--- config.mk ---
export PLATFORM = asap7
export DESIGN_NAME = noise_power_est
export DESIGN_NICKNAME = d
export VERILOG_FILES = /design/src/rtl/noise_est_pkg.sv /design/src/rtl/npe_square_stage.sv /design/src/rtl/noise_power_est.sv
export SDC_FILE = /design/constraint.sdc
export NUM_CORES = 1
export LEC_CHECK = 0
export BUFFER_PORTS_ARGS = -buffer_cell BUFx3_ASAP7_75t_R
export CAP_MARGIN = 20
export CORE_MARGIN = 3
export CORE_UTILIZATION = 45
export CORNER = TC
export CTS_CLUSTER_DIAMETER = 40
export DETAILED_ROUTE_END_ITERATION = 16
export PLACE_DENSITY = 0.74
export RECOVER_POWER = 50
export SYNTH_ARGS = -nofsm -noshare
export SYNTH_HDL_FRONTEND = slang
export SYNTH_HIERARCHICAL = 1
export SYNTH_MINIMUM_KEEP_SIZE = 0
export SYNTH_SLANG_ARGS = --single-unit
--- constraint.sdc ---
# times in ps, capacitances in fF
create_clock -name i_clock -period 1821 [get_ports i_clock]
set_clock_uncertainty 15 [all_clocks]
set_input_delay 273.15 -clock i_clock [delete_from_list [all_inputs] [get_ports i_clock]]
set_output_delay 273.15 -clock i_clock [all_outputs]
set_load 2 [all_outputs]
--- src/rtl/noise_est_pkg.sv ---
// Shared fixed-point constants, accumulator sizing and FSM states for the
// receive-side noise power estimator.
package noise_est_pkg;

  // Input samples are S(8,7); power is U(16,14), i.e. twice the input fraction.
  localparam int NBT_IN  = 8;
  localparam int NBF_IN  = 7;
  localparam int NBT_POW = 16;
  localparam int NBF_POW = 2 * NBF_IN;

  typedef enum logic {
    IDLE  = 1'b0,
    ACCUM = 1'b1
  } state_t;

  // Power accumulator width: one extra bit per doubling of the window length
  // so a full window of worst-case terms never overflows.
  function automatic int acc_w(input int log2_n);
    return NBT_POW + log2_n;
  endfunction

  // Signed mean accumulator width, same reasoning as acc_w.
  function automatic int mean_w(input int log2_n);
    return NBT_IN + log2_n;
  endfunction

endpackage

--- src/rtl/npe_square_stage.sv ---
// Stage 1 of the estimator: registers I*I+Q*Q together with the raw I/Q
// samples and their qualifier. A synchronous flush drops the pending sample
// when the window is aborted.
module npe_square_stage
  import noise_est_pkg::*;
(
  input  logic                     clk,
  input  logic                     rst,
  input  logic                     flush,
  input  logic                     in_valid,
  input  logic signed [NBT_IN-1:0] noise_i,
  input  logic signed [NBT_IN-1:0] noise_q,
  output logic        [NBT_POW-1:0] sq,
  output logic signed [NBT_IN-1:0] sample_i,
  output logic signed [NBT_IN-1:0] sample_q,
  output logic                     valid
);

  // Squares are non-negative and each is at most 16384, so the unsigned sum
  // tops out at 32768 and fits 16 bits without saturation.
  logic signed [NBT_POW-1:0] ii;
  logic signed [NBT_POW-1:0] qq;
  logic        [NBT_POW-1:0] sq_next;

  assign ii      = noise_i * noise_i;
  assign qq      = noise_q * noise_q;
  assign sq_next = $unsigned(ii) + $unsigned(qq);

  // Pipeline register for the squared magnitude, samples and qualifier.
  // NOTE: sequential state uses <= so every register samples pre-edge values.
  always_ff @(posedge clk or posedge rst) begin
    if (rst) begin
      sq       <= '0;
      sample_i <= '0;
      sample_q <= '0;
      valid    <= 1'b0;
    end else if (flush) begin
      sq       <= '0;
      sample_i <= '0;
      sample_q <= '0;
      valid    <= 1'b0;
    end else begin
      sq       <= sq_next;
      sample_i <= noise_i;
      sample_q <= noise_q;
      valid    <= in_valid;
    end
  end

endmodule

--- src/rtl/noise_power_est.sv ---
// Noise power estimator: mean complex power and per-rail DC mean over windows
// of 2^LOG2_N valid samples, with a one-cycle result strobe.
// Optional NOISE_POWER_EST_PEAK_EN adds o_peak = max(|I|,|Q|) over the window.
module noise_power_est
  import noise_est_pkg::*;
#(
  parameter int LOG2_N = 10
) (
  input  logic                      i_clock,
  input  logic                      i_reset,
  input  logic                      i_enable,
  input  logic                      i_valid,
  input  logic signed [NBT_IN-1:0]  i_noise_I,
  input  logic signed [NBT_IN-1:0]  i_noise_Q,
  output logic        [NBT_POW-1:0] o_power,
  output logic signed [NBT_IN-1:0]  o_mean_I,
  output logic signed [NBT_IN-1:0]  o_mean_Q,
  output logic                      o_valid,
  output logic                      o_busy
`ifdef NOISE_POWER_EST_PEAK_EN
  ,
  output logic        [NBT_IN-1:0]  o_peak
`endif
);

  localparam int PW = acc_w(LOG2_N);
  localparam int MW = mean_w(LOG2_N);

  state_t state_q, state_d;
  logic   accept;
  logic   abort;

  logic        [NBT_POW-1:0] s1_sq;
  logic signed [NBT_IN-1:0]  s1_i;
  logic signed [NBT_IN-1:0]  s1_q;
  logic                      s1_valid;

  logic        [PW-1:0]     acc_p;
  logic signed [MW-1:0]     acc_i;
  logic signed [MW-1:0]     acc_q;
  logic        [LOG2_N-1:0] cnt;

  logic        [PW-1:0]     p_sum;
  logic signed [MW-1:0]     i_sum;
  logic signed [MW-1:0]     q_sum;
  logic                     window_end;

  // State register.
  always_ff @(posedge i_clock or posedge i_reset) begin
    if (i_reset) state_q <= IDLE;
    else         state_q <= state_d;
  end

  // Next state, sample acceptance (including the entry cycle) and abort.
  // NOTE: every output of this block is defaulted first so no latch is inferred.
  always_comb begin
    state_d = state_q;
    accept  = 1'b0;
    abort   = 1'b0;
    case (state_q)
      IDLE: begin
        if (i_enable) begin
          state_d = ACCUM;
          accept  = i_valid;
        end
      end
      ACCUM: begin
        if (!i_enable) begin
          state_d = IDLE;
          abort   = 1'b1;
        end else begin
          accept  = i_valid;
        end
      end
      default: state_d = IDLE;
    endcase
  end

  assign o_busy = (state_q == ACCUM);

  npe_square_stage u_square (
    .clk      (i_clock),
    .rst      (i_reset),
    .flush    (abort),
    .in_valid (accept),
    .noise_i  (i_noise_I),
    .noise_q  (i_noise_Q),
    .sq       (s1_sq),
    .sample_i (s1_i),
    .sample_q (s1_q),
    .valid    (s1_valid)
  );

  // Running totals including the term currently leaving stage 1; at window
  // end these are the full-window sums that get scaled into the outputs.
  assign p_sum      = acc_p + {{LOG2_N{1'b0}}, s1_sq};
  assign i_sum      = acc_i + {{LOG2_N{s1_i[NBT_IN-1]}}, s1_i};
  assign q_sum      = acc_q + {{LOG2_N{s1_q[NBT_IN-1]}}, s1_q};
  assign window_end = s1_valid && (cnt == '1);

  // Accumulators and sample counter; reload to zero at window end so the
  // next sample opens a new window with no gap.
  always_ff @(posedge i_clock or posedge i_reset) begin
    if (i_reset) begin
      acc_p <= '0;
      acc_i <= '0;
      acc_q <= '0;
      cnt   <= '0;
    end else if (abort) begin
      acc_p <= '0;
      acc_i <= '0;
      acc_q <= '0;
      cnt   <= '0;
    end else if (s1_valid) begin
      cnt <= cnt + 1'b1;
      if (window_end) begin
        acc_p <= '0;
        acc_i <= '0;
        acc_q <= '0;
      end else begin
        acc_p <= p_sum;
        acc_i <= i_sum;
        acc_q <= q_sum;
      end
    end
  end

  // Result registers: dropping the low LOG2_N bits divides by the window
  // length, flooring toward -inf for the signed means. Held between strobes.
  always_ff @(posedge i_clock or posedge i_reset) begin
    if (i_reset) begin
      o_power  <= '0;
      o_mean_I <= '0;
      o_mean_Q <= '0;
      o_valid  <= 1'b0;
    end else begin
      o_valid <= 1'b0;
      if (!abort && window_end) begin
        o_valid  <= 1'b1;
        o_power  <= p_sum[PW-1:LOG2_N];
        o_mean_I <= i_sum[MW-1:LOG2_N];
        o_mean_Q <= q_sum[MW-1:LOG2_N];
      end
    end
  end

`ifdef NOISE_POWER_EST_PEAK_EN
  logic [NBT_IN-1:0] abs_i;
  logic [NBT_IN-1:0] abs_q;
  logic [NBT_IN-1:0] peak_q;
  logic [NBT_IN-1:0] peak_next;

  // Magnitudes as unsigned U(8,7); |-128| = 128 fits in 8 unsigned bits.
  always_comb begin
    abs_i     = s1_i[NBT_IN-1] ? $unsigned(-s1_i) : $unsigned(s1_i);
    abs_q     = s1_q[NBT_IN-1] ? $unsigned(-s1_q) : $unsigned(s1_q);
    peak_next = peak_q;
    if (abs_i > peak_next) peak_next = abs_i;
    if (abs_q > peak_next) peak_next = abs_q;
  end

  // Window peak tracker, published alongside the other results.
  always_ff @(posedge i_clock or posedge i_reset) begin
    if (i_reset) begin
      peak_q <= '0;
      o_peak <= '0;
    end else if (abort) begin
      peak_q <= '0;
    end else if (s1_valid) begin
      if (window_end) begin
        peak_q <= '0;
        o_peak <= peak_next;
      end else begin
        peak_q <= peak_next;
      end
    end
  end
`endif

endmodule
# Word level (Yosys, flattened, before mapping)
# Cells that the tools add are included.
# op_classes
mux,20
add_sub_neg,5
n_reduce_logical,4
mul,2
n_eq_ne,1
# ops
op,count
two-way mux 18 bit,6
two-way mux 26 bit,3
adder 18 bit,2
multiplier 8 x 8 -> 16 bit,2
adder 26 x 16 -> 26 bit,1
two-way mux 10 bit,2
adder 16 bit,1
two-way mux 16 bit,1
two-way mux 8 bit,2
adder 10 x 1 -> 10 bit (second input constant),1
equality test 10 bit (second input constant),1
two-way mux 1 bit,6
logical AND 1 bit,2
nonzero test 2 bit,1
logical NOT 1 bit,1
# word_totals
out_inout_bits,34
register_bits,139
input_bits,20

# Logic depth before layout (Yosys ltp)
# Gate-level depths: netlist (run 1).
# logic_depth
word_depth,5
depth_mapped,23
mapped_depth_nobuf,22

# Cells and area by module
# Netlist (run 1), hierarchy kept.
# by_module_without_submodules
mod,seq_area_each_um2,instances,cells_per_inst,area_each_um2
noise_power_est,40.182,1,918,120.664
npe_square_stage,12.510,1,656,78.032

# Worst setup path before layout (run 1)
# No wires, ideal clock.
# synth_path
path_type,in2reg
from,in i_noise_Q[7]
to,reg u_square.sq[15]
cell_stages,21
arrival_ps,1019.2
t_required_ps,1787.2
setup_slack_ps,768.0
path_buffers,3
path_cell_list,BUFx2 BUFx2 BUFx2 NAND2x1 FAx1 FAx1 INVx1 FAx1 INVx1 FAx1 INVx1 FAx1 INVx1 FAx1 OA211x2 OR5x1 OR2x2 AO32x1 NAND3x1 AND4x1 OA21x2
# synth_via
elab_chain_len,3
# synth_rtl
item,line,rtl
"start, declared",noise_power_est.sv:14,"input logic signed [NBT_IN-1:0] i_noise_Q,"
multiplier 8 x 8 -> 16 bit,npe_square_stage.sv:26,assign qq = noise_q * noise_q;
adder 16 bit,npe_square_stage.sv:27,assign sq_next = $unsigned(ii) + $unsigned(qq);
two-way mux 16 bit,npe_square_stage.sv:37,end else if (flush) begin
"end signal, assigned",npe_square_stage.sv:43,sq <= sq_next;
"end, declared",npe_square_stage.sv:13,"output logic [NBT_POW-1:0] sq,"
# Every way passes these cells.
# A chain may end at the register's enable or synchronous reset.

# Worst setup path after layout (run 1)
# layout_path
from,in i_noise_Q[0]
to,reg u_square.sq[15]
# The elaborated chain is that of the path after synthesis.

==> flow_summary.toml, run 1 <==
[outcome]
status = "finished with violations"
failed_checks = "max-slew violations"

[worst_setup_path]
crit_path_start_kind = "input port"
criticalPathCategory = "in -> reg"
crit_required_ps = 1867
critical_path_cell_by_cell = "BUFx3 > INVx1 > AND2x2 > OA21x2 > AO32x1 > FAx1 > INVx1 > FAx1 > INVx1 > FAx1 > INVx1 > FAx1 > INVx1 > FAx1 > OA211x2 > OR5x1 > OR2x2 > AO32x1 > NAND3x1 > AND4x1 > OA21x2"
slowest_delay_ps = 104
slowest_stage = "FAx1"
critPathLaunch = "i_noise_Q[0]"
crit_path_end_kind = "register"
path_max_fanout = 21
crit-reg2reg-launch = "u_square/sample_q[7]"
worst-endpoint-arrival_ps = 1108

[hold_path]
hold_path.class = "reg -> reg"
min-delay-start = "acc_p[1]"

[finish]
layout.filler_cells = 2162
drive_above_1_share_pct = 32.7
multi_input_area_um2 = 126
syn2layout_area_growth_pct = 6.82
layout.cells.most_common = "INVx1"
fin_nets = 1803
insertedDiodeCount = 0
mostFrequentLayoutCells = "INVx1, AND2x2, DFFASRHQNx1, TIEHIx1, XNOR2x2"
ff_latch_area_um2 = 52.7
finalInstanceArea_um2 = 212

[synthesis]
synth_sequential_area_ratio_pct = 26.5
post_synth_arst_share_pct = 100
netlist_area_um2 = 199
post_synth_inst_count = 1574
post_synth_num_cell_types = 45
seq_cells_post_synth = 139
synth.avg_cell_area_um2 = 0.126
synth-warning-count = 33
postSynth.topFlopCell = "DFFASRHQNx1"

[sta]
maxSlewViolCount = 67
timing.hold.ws_ps = 42.9
max_slew.worst_pin.slew_ps = 344
timing.final.ws_setup_ps = 758
timing.slew.headroom_pct = -7.60
setup_violations = 0
setup_tns_ps = 0
hold_violation_total_from_the_final_report = 0
maxClockFrequency_mhz = 941
rsz0062_at_grt = "false"
period_share_pct = 58.4
final.min_clock_period_ps = 1063

[grt]
grt_max_degree = 69
grt.overflow.total = 0
grt_usage_pct = 6.08
global_route_wire_length_before_repair_mm = 6.07
grt_pass1_vias = 12500

[clocking]
ctsRootBufferMaster = "BUFx4"
cts_num_sinks = 139
cts_max_level = 4
clock_tree_from_tritoncts = "built"
clk_transition_reported_paths_ps = 15
post_cts_resize_count = 0
clockBufferDepth = 2
clkLatencyLatePin_ps = 86
cts_post_setup_buffers_inserted = 0
cts-hold-fix-buffers = 0
cts_inserted_buffers = 17

[detailed_routing]
routed_wl_mm = 3.68
vias_per_cell = 7.19
ant_nets = 0
first_iter_violations = 428
avgRoutedWirePerCell_um = 1.97
drtPass1Iterations = 6
num_vias = 13400
drc_errors = 0

[place]
final_weighted_congestion_in_routability_driven_placement = 0.580
dpl.hpwl_mm = 2.77
port_buffers = 53
placedInstanceArea_um2 = 207
detailedPlace.worstSlack_ps = 677

[power]
power.static_leakage_nw = 151
power_density_nw_per_um2 = 3330
ir_drop_uv = 3270

[die]
initial_core_util_pct = 46.2
num_io_pins = 54
die_width_um = 27.0
std_cell_rows = 76
design.die.area_um2 = 730
core_region_area_um2 = 430
die_h_um = 27.0

[flow_run]
drv_cap = 0
==> critical path: cells and delay by family <==
family          cells  cell delay, ps
fa+ha+maj           5             287
buf+inv             6             154
simple gates        5             165
compound gates      5             222
==> report_power, final <==
part,internal (mW),total [mW],switching (mW),leakage (nW)
clock network,0.0463,0.0857,0.0394,6.95
registers,0.0923,0.112,0.0199,22.1
logic,0.268,0.508,0.240,122
total,0.406,0.706,0.299,151
==> per-stage QoR <==
step	total power [mW]	util, %	cells
finish	0.706	49.4	1869
global route	0.736	49.4	1869
CTS	0.707	49.4	1869
detailed placement	0.621	48.3	1837
global placement	0.614	48.3	1837
floorplan	0.584	-	1711
==> area by class of cell <==
type	instances	area share, %
timing repair buffer	59	2.38
clock inverter	12	0.515
clock buffer	20	1.80
tie	139	2.86
multi-input combinational	1062	59.6
tap	152	2.09
sequential	139	24.8
inverter	286	5.92
==> synthesized netlist by cell type (3+ instances only) <==
master	instances	share of area (%)
INVx1	284	6.3
AND2x2	145	6.4
DFFASRHQNx1	139	27
XNOR2x2	134	11
AO21x1	94	4.1
FAx1	79	8.1
AND3x1	73	3.2
BUFx2	72	2.6
NAND2x1	66	2.9
OA21x2	56	2.9
OAI21x1	42	2.5
NOR2x1	41	1.8
XOR2x2	37	3.0
OR3x1	35	1.5
MAJx2	30	2.0
OA211x2	28	1.6
OR2x2	25	1.1
AND4x1	23	1.2
AO32x1	22	1.3
AOI21x1	20	1.2
AO22x1	17	1.1
OAI22x1	16	1.2
OR4x1	15	0.77
AO221x1	12	0.88
AND5x1	9	0.53
BUFx6f	7	0.51
NAND3x1	7	0.57
AOI211x1	6	0.53
AOI22x1	5	0.37
OR5x1	5	0.29
BUFx3	4	0.18
NOR3x1	4	0.32
OA222x2	3	0.26
==> flip-flops by register name, summed over array words and instances, names as in the netlist <==
register,cells
u_square/sq,16
o_valid,1
acc_p,26
acc_i,18
o_power,16
o_busy,1
u_square/sample_i,8
o_mean_I,8
acc_q,18
cnt,10
u_square/sample_q,8
o_mean_Q,8
u_square/valid,1
==> cells by family after synthesis <==
| logic type | count (synthesis) | synth area share (%) |
|---|---|---|
| other | 2 | 0.0440 |
| buffers and inverters | 371 | 9.77 |
| flip-flops | 139 | 26.5 |
| XOR/XNOR | 173 | 14.0 |
| AND/OR/NAND/NOR | 449 | 20.7 |
| AO/OA/AOI/OAI | 331 | 18.9 |
| adder cells (fa/ha/maj) | 109 | 10.1 |
==> per-layer routing <==
layer  routed length (µm)  up-vias  global-route usage [%]
M1                      -     5084                       -
M6                      0        0                       0
M4                    317       45                    1.32
M5                     50        0                    1.06
M3                   1850      693                    12.4
M2                   1470     7622                    14.5
M7                      0        -                       0
==> final timing paths <==
kind / endpoint / slack [ps] / cells past startpoint
max in group asynchronous: acc_i[11] / 1274 / 3
min reg2reg: acc_p[1] / 43 / 1
min: acc_p[1] / 43 / 1
max reg2reg: o_mean_Q[5] / 1309 / 8
max: u_square/sq[15] / 758 / 21
min in group asynchronous: u_square/valid / 214 / 3
Note: power is estimated with default switching activity, not from simulation.
==> run 2, diff against run 1 <==
ABC_AREA = 1   (was unset)
PLACE_DENSITY = 0.77   (was 0.74)
clock period = 914 ps   (was 1821 ps; I/O delays follow)
==> run 2 against run 1 <==
The flow still finishes with violations (max-slew violations); count of clock-buffer cells in the layout increased by 3; utilization grew 0.27 points; non-clock buffer count unchanged; combinational power increased by 100%; critical path depth is 1 higher; clock power increased to 2.7 times the previous value; sequential power increased by 88%; via count increased by 0.28%; wire length grew 4.4%; largest cell class unchanged.
==> flow_summary.toml, run 2 <==
[outcome]
status = "finished with violations"
failed_checks = "max-slew violations"

[clocking]
clockBufferDepth = 2
cts_max_level = 4
post_cts_resize_count = 0
cts_inserted_buffers = 17
cts_post_setup_buffers_inserted = 0
cts_num_sinks = 139
clkLatencyLatePin_ps = 80
clock_tree_from_tritoncts = "built"
ctsRootBufferMaster = "BUFx8"
clk_transition_reported_paths_ps = 12
cts-hold-fix-buffers = 0

[grt]
grt_pass1_vias = 12800
grt_usage_pct = 6.30
grt.overflow.total = 0
global_route_wire_length_before_repair_mm = 6.29
grt_max_degree = 67

[synthesis]
synth-warning-count = 33
post_synth_arst_share_pct = 100
post_synth_num_cell_types = 40
post_synth_inst_count = 1643
synth.avg_cell_area_um2 = 0.125
synth_sequential_area_ratio_pct = 25.7
yosys-top-cells-area = "DFFASRHQNx1, XOR2x2, FAx1, OAI21x1, INVx1"
seq_cells_post_synth = 139
yosys.cell_count.top_type = "INVx1"
netlist.area_leader.share_pct = 25.7
synth_commonest_cells = "INVx1, NOR2x1, NAND2x1, DFFASRHQNx1, XOR2x2"
postSynth.topFlopCell = "DFFASRHQNx1"
synth_top_cell_by_area = "DFFASRHQNx1"
netlist_area_um2 = 205

[place]
detailedPlace.worstSlack_ps = 40.9
placedInstanceArea_um2 = 216
port_buffers = 53
final_weighted_congestion_in_routability_driven_placement = 0.621
dpl.hpwl_mm = 3.15

[power]
power_density_nw_per_um2 = 6570
power.static_leakage_nw = 157
post-layout-total-power_mw = 1.46
ir_drop_uv = 4110

[flow_run]
drv_cap = 0

[sta]
max_slew.worst_pin.slew_ps = 390
hold_violation_total_from_the_final_report = 0
timing.slew.headroom_pct = -21.8
maxSlewViolCount = 42
rsz0062_at_grt = "false"
maxClockFrequency_mhz = 1250
period_share_pct = 87.4
setup_violations = 0
final.min_clock_period_ps = 799
timing.final.ws_setup_ps = 115
timing.hold.ws_ps = 43.3
setup_tns_ps = 0

[detailed_routing]
drc_errors = 0
routed_wl_mm = 3.85
first_iter_violations = 296
route.m4.wl_um = 346
m3_length_mm = 1.99
avgRoutedWirePerCell_um = 1.94
ant_nets = 0
num_vias = 13500
vias_per_cell = 6.82
wl_m2_mm = 1.45
drtPass1Iterations = 4

[worst_setup_path]
crit_path_start_kind = "input port"
slowest_stage = "FAx1"
worstSetupPathDepth = 22
worstReg2RegEnd = "u_square/sq[12]"
ff2ff_path_depth = 5
path_buf_inv = 5
crit-reg2reg-launch = "o_busy"
path_max_fanout = 13
critical_path_cell_by_cell = "BUFx3 > AND2x2 > XOR2x2 > XOR2x2 > FAx1 > FAx1 > FAx1 > INVx1 > FAx1 > INVx1 > FAx1 > INVx1 > FAx1 > INVx1 > FAx1 > OR3x1 > AOI21x1 > AO21x1 > NAND2x1 > AOI21x1 > AOI21x1 > OA21x2"
crit_required_ps = 952
crit_path_end_kind = "register"
criticalPathCategory = "in -> reg"
worstSetupEndpoint = "u_square/sq[14]"
cp_most_frequent_cell = "FAx1"
worst-endpoint-arrival_ps = 837
critPathLaunch = "i_noise_I[2]"
slowest_delay_ps = 73
timing.reg2reg.setup_slack_ps = 384
critical_path.top_delay_family = "adder cells"

[die]
die_h_um = 27.3
std_cell_rows = 78
initial_core_util_pct = 45.7
num_io_pins = 54
design.die.area_um2 = 748
core_region_area_um2 = 448
die_width_um = 27.3

[finish]
top_register_by_number_of_flip_flops = "acc_p"
largest_register_ffs = 26
drive_above_1_share_pct = 22.7
fin_nets = 1908
layout.filler_cells = 2177
syn2layout_area_growth_pct = 8.52
layout.cells.most_common = "INVx1"
finalInstanceArea_um2 = 222
insertedDiodeCount = 0
mostFrequentLayoutCells = "INVx1, NOR2x1, NAND2x1, DFFASRHQNx1, TIEHIx1"
biggestRegsByFlops = "acc_p (26), acc_i (18), acc_q (18)"

[hold_path]
hold_path.class = "reg -> reg"
hold_path_depth = 1
==> run 2: cell count changes after synthesis, sizes merged, moves of 66 or more <==
cell / change
AOI21: +86
INV: +67
XNOR2: -90
OAI21: +88
AND2: -66
NOR2: +128
NAND2: +89
XOR2: +97
==> run 2: logic make-up (layout without fill, tap and decap cells) <==
kind of cell	Yosys count	after routing	synth area share [%]
and+or+nand+nor	470	470	21.3
other	2	139	0.0427
DFF	139	139	25.7
AOI/OAI and AO/OA	367	367	20.6
buffers and inverters	402	444	10.1
xor gates and xnor gates	180	180	14.1
adders and majority gates	83	83	8.12
==> run 2: power breakdown <==
group | switching, mW | total (mW) | leakage, nW | internal (mW)
combinational | 0.565 | 1.02 | 125 | 0.457
sequential | 0.0314 | 0.211 | 21.3 | 0.180
clock | 0.0836 | 0.229 | 10.4 | 0.145
==> run 2: layer usage <==
metal  track usage, %  vias to the layer above  share of wire (%)
M5               1.05                        0                1.7
M4               1.47                       58                9.0
M6                  0                        0                  0
M3               13.3                      681                 52
M2               14.6                     7677                 38
M7                  0                        -                  0
M1                  -                     5066                  -
==> run 2: how the worst min path moves through the flow <==
stage,from,to
after floorplan,acc_i[3],acc_i[3]
after global placement,acc_q[3],acc_q[3]
after detailed placement,acc_i[3],acc_i[3]
after CTS,acc_i[3],acc_i[3]
after global routing,acc_i[3],acc_i[3]
final,acc_q[3],acc_q[3]
==> run 2: final cells by class <==
type | count | area (µm²) | share of cell area [%]
Clock buffer | 23 | 6.18 | 2.78
Clock inverter | 9 | 0.744 | 0.334
Inverter | 353 | 15.6 | 7.03
Multi-Input combinational cell | 1100 | 131 | 59.1
Sequential cell | 139 | 52.7 | 23.7
Tap cell | 156 | 4.55 | 2.05
Tie cell | 139 | 6.08 | 2.73
Timing Repair Buffer | 59 | 5.06 | 2.27
==> run 2: stage by stage <==
step	std cells	util, %
5_1_grt	1978	49.6
3_3_place_gp	1946	48.1
4_1_cts	1978	49.7
2_1_floorplan	1780	-
3_5_place_dp	1946	48.1
6_report	1978	49.6
